[src/rtl/instr_fetch.sv]
// rtl/instr_fetch.sv - instruction fetch FSM with IR field decode; optional FETCH_TIMEOUT_EN fetch watchdog
module instr_fetch (
    input  logic        clk,
    input  logic        rst,
    output logic        imem_req,
    output logic [9:0]  imem_addr,
    input  logic        imem_ack,
    input  logic [15:0] imem_rdata,
    input  logic        stall,
    input  logic        branch_taken,
    input  logic [9:0]  branch_target,
    output logic [5:0]  opcode,
    output logic        RA,
    output logic [1:0]  RA_stack,
    output logic [8:0]  Immediate,
    output logic        instr_valid,
    output logic [9:0]  pc,
    output logic        halted,
    output logic        fetch_err
);

    typedef enum logic [1:0] {S_IDLE, S_FETCH, S_ISSUE, S_HALT} state_t;

    localparam logic [5:0] OP_HLT = 6'b111111;

    state_t      state, state_nx;
    logic [15:0] ir;
    logic [9:0]  pc_q, pc_nx;
    logic        ir_load;
    logic        timeout;

`ifdef FETCH_TIMEOUT_EN
    logic [3:0] wait_cnt;
    logic       err_q;

    // Count ack-less FETCH cycles; held at zero outside FETCH so every fetch starts fresh
    always_ff @(posedge clk or negedge rst) begin
        if (!rst)
            wait_cnt <= 4'd0;
        else if (state != S_FETCH || imem_ack)
            wait_cnt <= 4'd0;
        else
            wait_cnt <= wait_cnt + 4'd1;
    end

    // Sticky error flag once a fetch has gone unanswered for 16 cycles
    always_ff @(posedge clk or negedge rst) begin
        if (!rst)
            err_q <= 1'b0;
        else if (timeout)
            err_q <= 1'b1;
    end

    assign timeout   = (state == S_FETCH) && !imem_ack && (wait_cnt == 4'hF);
    assign fetch_err = err_q;
`else
    assign timeout   = 1'b0;
    assign fetch_err = 1'b0;
`endif

    // State, program counter and instruction register
    always_ff @(posedge clk or negedge rst) begin
        if (!rst) begin
            state <= S_IDLE;
            pc_q  <= 10'd0;
            ir    <= 16'd0;
        end else begin
            state <= state_nx;
            pc_q  <= pc_nx;
            if (ir_load)
                ir <= imem_rdata;
        end
    end

    // Next-state logic; HLT is checked before branch so it wins
    always_comb begin
        state_nx = state;
        pc_nx    = pc_q;
        ir_load  = 1'b0;
        case (state)
            S_IDLE:  state_nx = S_FETCH;
            S_FETCH: begin
                if (imem_ack) begin
                    ir_load  = 1'b1;
                    state_nx = S_ISSUE;
                end else if (timeout) begin
                    state_nx = S_HALT;
                end
            end
            S_ISSUE: begin
                if (!stall) begin
                    if (ir[15:10] == OP_HLT) begin
                        state_nx = S_HALT;
                    end else if (branch_taken) begin
                        pc_nx    = branch_target;
                        state_nx = S_FETCH;
                    end else begin
                        pc_nx    = pc_q + 10'd1;
                        state_nx = S_FETCH;
                    end
                end
            end
            S_HALT:  state_nx = S_HALT;
            default: state_nx = S_IDLE;
        endcase
    end

    assign imem_req    = (state == S_FETCH);
    assign imem_addr   = pc_q;
    assign instr_valid = (state == S_ISSUE);
    assign halted      = (state == S_HALT);
    assign pc          = pc_q;
    assign opcode      = ir[15:10];
    assign RA          = ir[9];
    assign RA_stack    = ir[9:8];
    assign Immediate   = ir[8:0];

endmodule

[config.mk]
export PLATFORM = ihp-sg13g2
export DESIGN_NAME = instr_fetch
export DESIGN_NICKNAME = d
export VERILOG_FILES = /design/src/rtl/instr_fetch.sv
export SDC_FILE = /design/constraint.sdc
export NUM_CORES = 1
export LEC_CHECK = 0
export BUFFER_PORTS_ARGS = -buffer_cell sg13g2_buf_2
export CORE_ASPECT_RATIO = 1.75
export CORE_MARGIN = 22
export CORE_UTILIZATION = 35
export DETAILED_ROUTE_END_ITERATION = 7
export PLACE_DENSITY = 0.76
export SYNTH_ARGS = -nofsm -noshare
export SYNTH_HDL_FRONTEND = slang
export SYNTH_SLANG_ARGS = --single-unit
[constraint.sdc]
create_clock -name clk -period 1.1 [get_ports clk]
set_input_delay 0.11 -clock clk [delete_from_list [all_inputs] [get_ports clk]]
set_output_delay 0.11 -clock clk [all_outputs]
set_load 0.005 [all_outputs]
# [After elaboration in Yosys (flattened, before gate mapping)]
# Cells that the tools add are included.
[totals] out_inout_bits=42 register_bits=28
[classes] bitwise_logic=2 n_mux=7 n_reduce_logical=3 addsub=1 eq_ne=6
[op_table] operator="$add A10 B1 Y10 const B" n=1
[op_table] operator="$mux W10" n=1
[op_table] operator="$pmux W2 S4" n=1
[op_table] operator="$eq A6 B6 Y1 const B" n=1
[op_table] operator="$mux W2" n=3
[op_table] operator="$eq A2 B2 Y1 const B" n=2
[op_table] operator="$reduce_and A3 Y1" n=1
[op_table] operator="$eq A2 B1 Y1 const B" n=1
[op_table] operator="$logic_not A2 Y1" n=1
[op_table] operator="$mux W1" n=2
[op_table] operator="$ne A2 B1 Y1 const B" n=1
[op_table] operator="$ne A2 B2 Y1 const B" n=1
[op_table] operator="$not A1 Y1" n=2
[op_table] operator="$reduce_and A2 Y1" n=1

# [Longest topological paths before layout]
[depth] word_depth=4 mapped_depth=6 mapped_depth_nobuf=5

# [Worst setup path after synthesis]
# OpenSTA, ideal clock, no wires.
[synth_timing] path_kind="register -> register" startpoint="reg pc_q[1], in the netlist imem_addr[1]" endpoint="reg pc_q[7], in the netlist imem_addr[7]" t_arrival_ns=0.909 synth_period_minus_slack_ns=1.032 required_ns=0.977 slack_ns=0.068 setup_time_ns=0.123 stages_incl_launch_ff=6 path_cell_list="dfrbpq_1 > and4_1 > buf_8 > nand4_1 > or4_1 > nand4_1"
[synth_via] elab_chain_cells=2
[synth_rtl] item="start, declared" line_no="28" text="logic [9:0] pc_q, pc_nx;"
[synth_rtl] item="start signal, assigned" line_no="69" text="pc_q <= pc_nx;"
[synth_rtl] item="$add A10 B1 Y10" line_no="98" text="pc_nx = pc_q + 10'd1;"
[synth_rtl] item="$mux W10" line_no="94" text="end else if (branch_taken) begin"
# No other way between the ends.
# A chain may end at the register's enable or synchronous reset.

# [Worst setup path after layout]
[layout_timing] startpoint="reg pc_q[0], in the netlist imem_addr[0]" endpoint="reg pc_q[7], in the netlist imem_addr[7]"
# Same word-level chain as after synthesis.

==> impl_metrics.py <==
metrics = {
    "cts": {
        "cts-root-buf": "buf_4",
        "clk_pin_slew_worst_paths_ns": 0.05,
        "cts_num_sinks": 28,
        "numCtsBuffers": 5,
        "cts_tree": "built",
        "cts_hold_buf": 0,
        "h-tree-depth": 2,
        "cts_max_path_buffers": 2,
        "clock_latency_ns": 0.20,
    },
    "critical_path": {
        "critical-path-max-stage-delay_ns": 0.22,
        "cp_top_family": "simple AND/OR/NAND/NOR gates",
        "path_cells": "and4_1 -> nand4_1 -> or4_1 -> nand4_1",
        "critPathSlowestCell": "dfrbpq_1",
        "cp_common_cell": "nand4_1",
        "reg2reg_depth": 4,
        "rrSetupSlack_ns": 0.08,
        "arrival_ns": 1.10,
        "crit_path_start_kind": "register",
        "crit_fanout": 5,
        "reg2reg_to": "imem_addr[7]",
        "reg2reg_from": "imem_addr[0]",
        "worstSetupEndpointType": "register",
        "critical_path_required_ns": 1.18,
        "critical_path_class": "reg -> reg",
        "crit_buf_inv": 0,
    },
    "power_and_ir_drop": {
        "power_mw": 1.86,
        "power_leakage_nw": 267,
        "powerDensity_nw_per_um2": 558,
        "ir_worst_vdd_mv": 5.22,
    },
    "die": {
        "die_w_um": 109,
        "num_rows": 30,
        "start_util": 0.355,
        "core_area_um2": 7350,
        "fp.dieH_um": 158,
        "tap_cells": 0,
        "pin_count": 73,
        "die_area_um2": 17300,
    },
    "grt": {
        "grt_overflow": 0,
        "antenna_found_initial": 0,
        "globalRouteTotalUtil": 0.0531,
        "grt_pass1_vias": 1393,
        "grt_pass1_wl_um": 9710,
        "grt_max_degree": 9,
    },
    "synthesis": {
        "synth.area.top_cells": "dfrbpq_1 (53%), mux2_1 (11%), nand3_1 (4.5%)",
        "ys_seq_area_frac": 0.526,
        "synth_top_area_share": 0.526,
        "yosys.cell_types.count": 25,
        "ys_warn_count": 1,
        "synth_fp_nets": 180,
        "synthCells": 149,
        "synth_commonest_cells": "dfrbpq_1 (28), buf_1 (16), mux2_1 (16)",
        "synth_ff_type": "dfrbpq_1",
        "avgSynthCellArea_um2": 17.5,
        "ys_ff_latch": 28,
        "synth_area_leader_cell": "dfrbpq_1",
        "synth_most_common_cell": "dfrbpq_1",
        "syn_area_um2": 2610,
    },
    "finish": {
        "nets": 259,
        "fin_util": 0.452,
        "antenna_cells": 0,
        "drive_above_1_share": 0.372,
        "instances_no_fill": 226,
        "area_growth_pct": 27.5,
    },
    "drt": {
        "wl_metal4_um": 113,
        "wl_per_cell_um": 28.7,
        "wl_metal3_um": 2860,
        "drt-metal2-wl_um": 3510,
        "ant_nets": 0,
        "via_per_inst": 5.72,
        "dr.pass1.iters": 4,
        "drc": 0,
        "routed_wl_um": 6480,
        "drt_iter0_drc": 44,
        "vias": 1293,
    },
    "flow_run": {
        "maxCapViolations": 0,
    },
    "timing": {
        "hold_viol_final": 0,
        "drv_fanout": 0,
        "rsz0062_at_grt": "false",
        "slew_headroom": 0.901,
        "fin_crit_ns": 1.02,
        "fin_crit_sh": 0.928,
        "slew_violations": 0,
        "totalNegativeSetupSlack_ns": 0,
        "worst_slew_pin_slew_ns": 0.248,
        "finalSetupViolCount": 0,
        "clock_skew_ns": 0.00358,
        "clock.fmax_mhz": 979,
    },
    "min_path": {
        "worstHoldPathCells": 2,
        "min_from": "stall",
        "whs_endpoint": "state[0]",
        "hold_path.class": "in -> reg",
    },
    "placement": {
        "dp_cells": 220,
        "port_buffers": 71,
        "dp_hpwl_um": 5400,
        "gp_congestion": 0.546,
    },
    "status": {
        "status": "complete, no violations",
    },
}
## where the power goes
group          total (mW)  switching, mW  internal [mW]
Sequential           1.35        0.00565           1.35
Combinational       0.120         0.0630         0.0573
Clock               0.382          0.214          0.169
Total                1.86          0.282           1.57
## layout make-up
cell class | instances | area, µm²
Clock buffer | 5 | 72.6
Fill cell | 460 | 4020
Inverter | 11 | 61.7
Multi-Input combinational cell | 89 | 1010
Sequential cell | 28 | 1370
Tie cell | 1 | 7.26
Timing Repair Buffer | 92 | 804
## logic make-up after synthesis
logic type,Yosys count,synth area share
other cells,1,0.00278
flops,28,0.526
mux,16,0.111
compound gates,24,0.0911
buf+inv,31,0.0870
simple gates,49,0.182
## flip-flops by register name, indices dropped and copies added, names as in the netlist
signal,flops
ir,16
imem_addr,10
state,2
## worst reg2reg max path, stage by stage, from the launching register on
cell and delay (ns):
dfrbpq_1 0.22, and4_1 0.21, nand4_1 0.21, or4_1 0.22
nand4_1 0.05
## worst max-delay path by stage
stage | from | endpoint | depth (start not counted)
6_report | imem_addr[0] | imem_addr[7] | 4
5_1_grt | ir[15] | imem_addr[9] | 4
4_1_cts | ir[15] | imem_addr[3] | 5
3_5_place_dp | ir[15] | imem_addr[3] | 5
2_1_floorplan | imem_addr[1] | imem_addr[7] | 5
3_3_place_gp | ir[15] | imem_addr[3] | 5
## through the flow
stage	hold slack, ns	instance area, µm²	setup WS, ns
6_report	0.0681	3320	0.0788
5_1_grt	0.0552	3320	0.00449
4_1_cts	0.0530	3310	0.0108
3_5_place_dp	0.265	3240	0.0340
3_3_place_gp	0.260	3240	0.0918
2_1_floorplan	0.185	2610	0.0680
## cells in the final DEF (no fill, tap or decap)
master and instances:
a21o_1 2, a21oi_1 3, a21oi_2 1, a22oi_1 7, and2_1 2, and4_1 3
buf_1 17, buf_2 75, buf_4 5, dfrbpq_1 28, inv_1 10, inv_2 1
mux2_1 16, nand2_1 6, nand2_2 1, nand2b_1 3, nand3_1 13, nand3b_1 1
nand4_1 8, nor2_1 5, nor2_2 1, nor3_1 1, nor4_1 3, o21ai_1 11
or2_1 1, or4_1 1, tielo 1
## what timing repair did
item                                    4_1_cts  5_1_grt
setup buffers                                 0        1
endpoints found under the setup margin        1        9
cloned                                        0        0
pin swaps                                     0        1
gates resized for setup                       1        2
## routing by layer
| layer | share of wire | GRT usage | vias up |
|---|---|---|---|
| Metal3 | 0.44 | 0.0806 | 24 |
| Metal5 | 0 | 0 | - |
| Metal1 | - | - | 696 |
| Metal2 | 0.54 | 0.141 | 573 |
| Metal4 | 0.017 | 0 | 0 |
No activity file was read; power rests on OpenSTA's default activity.
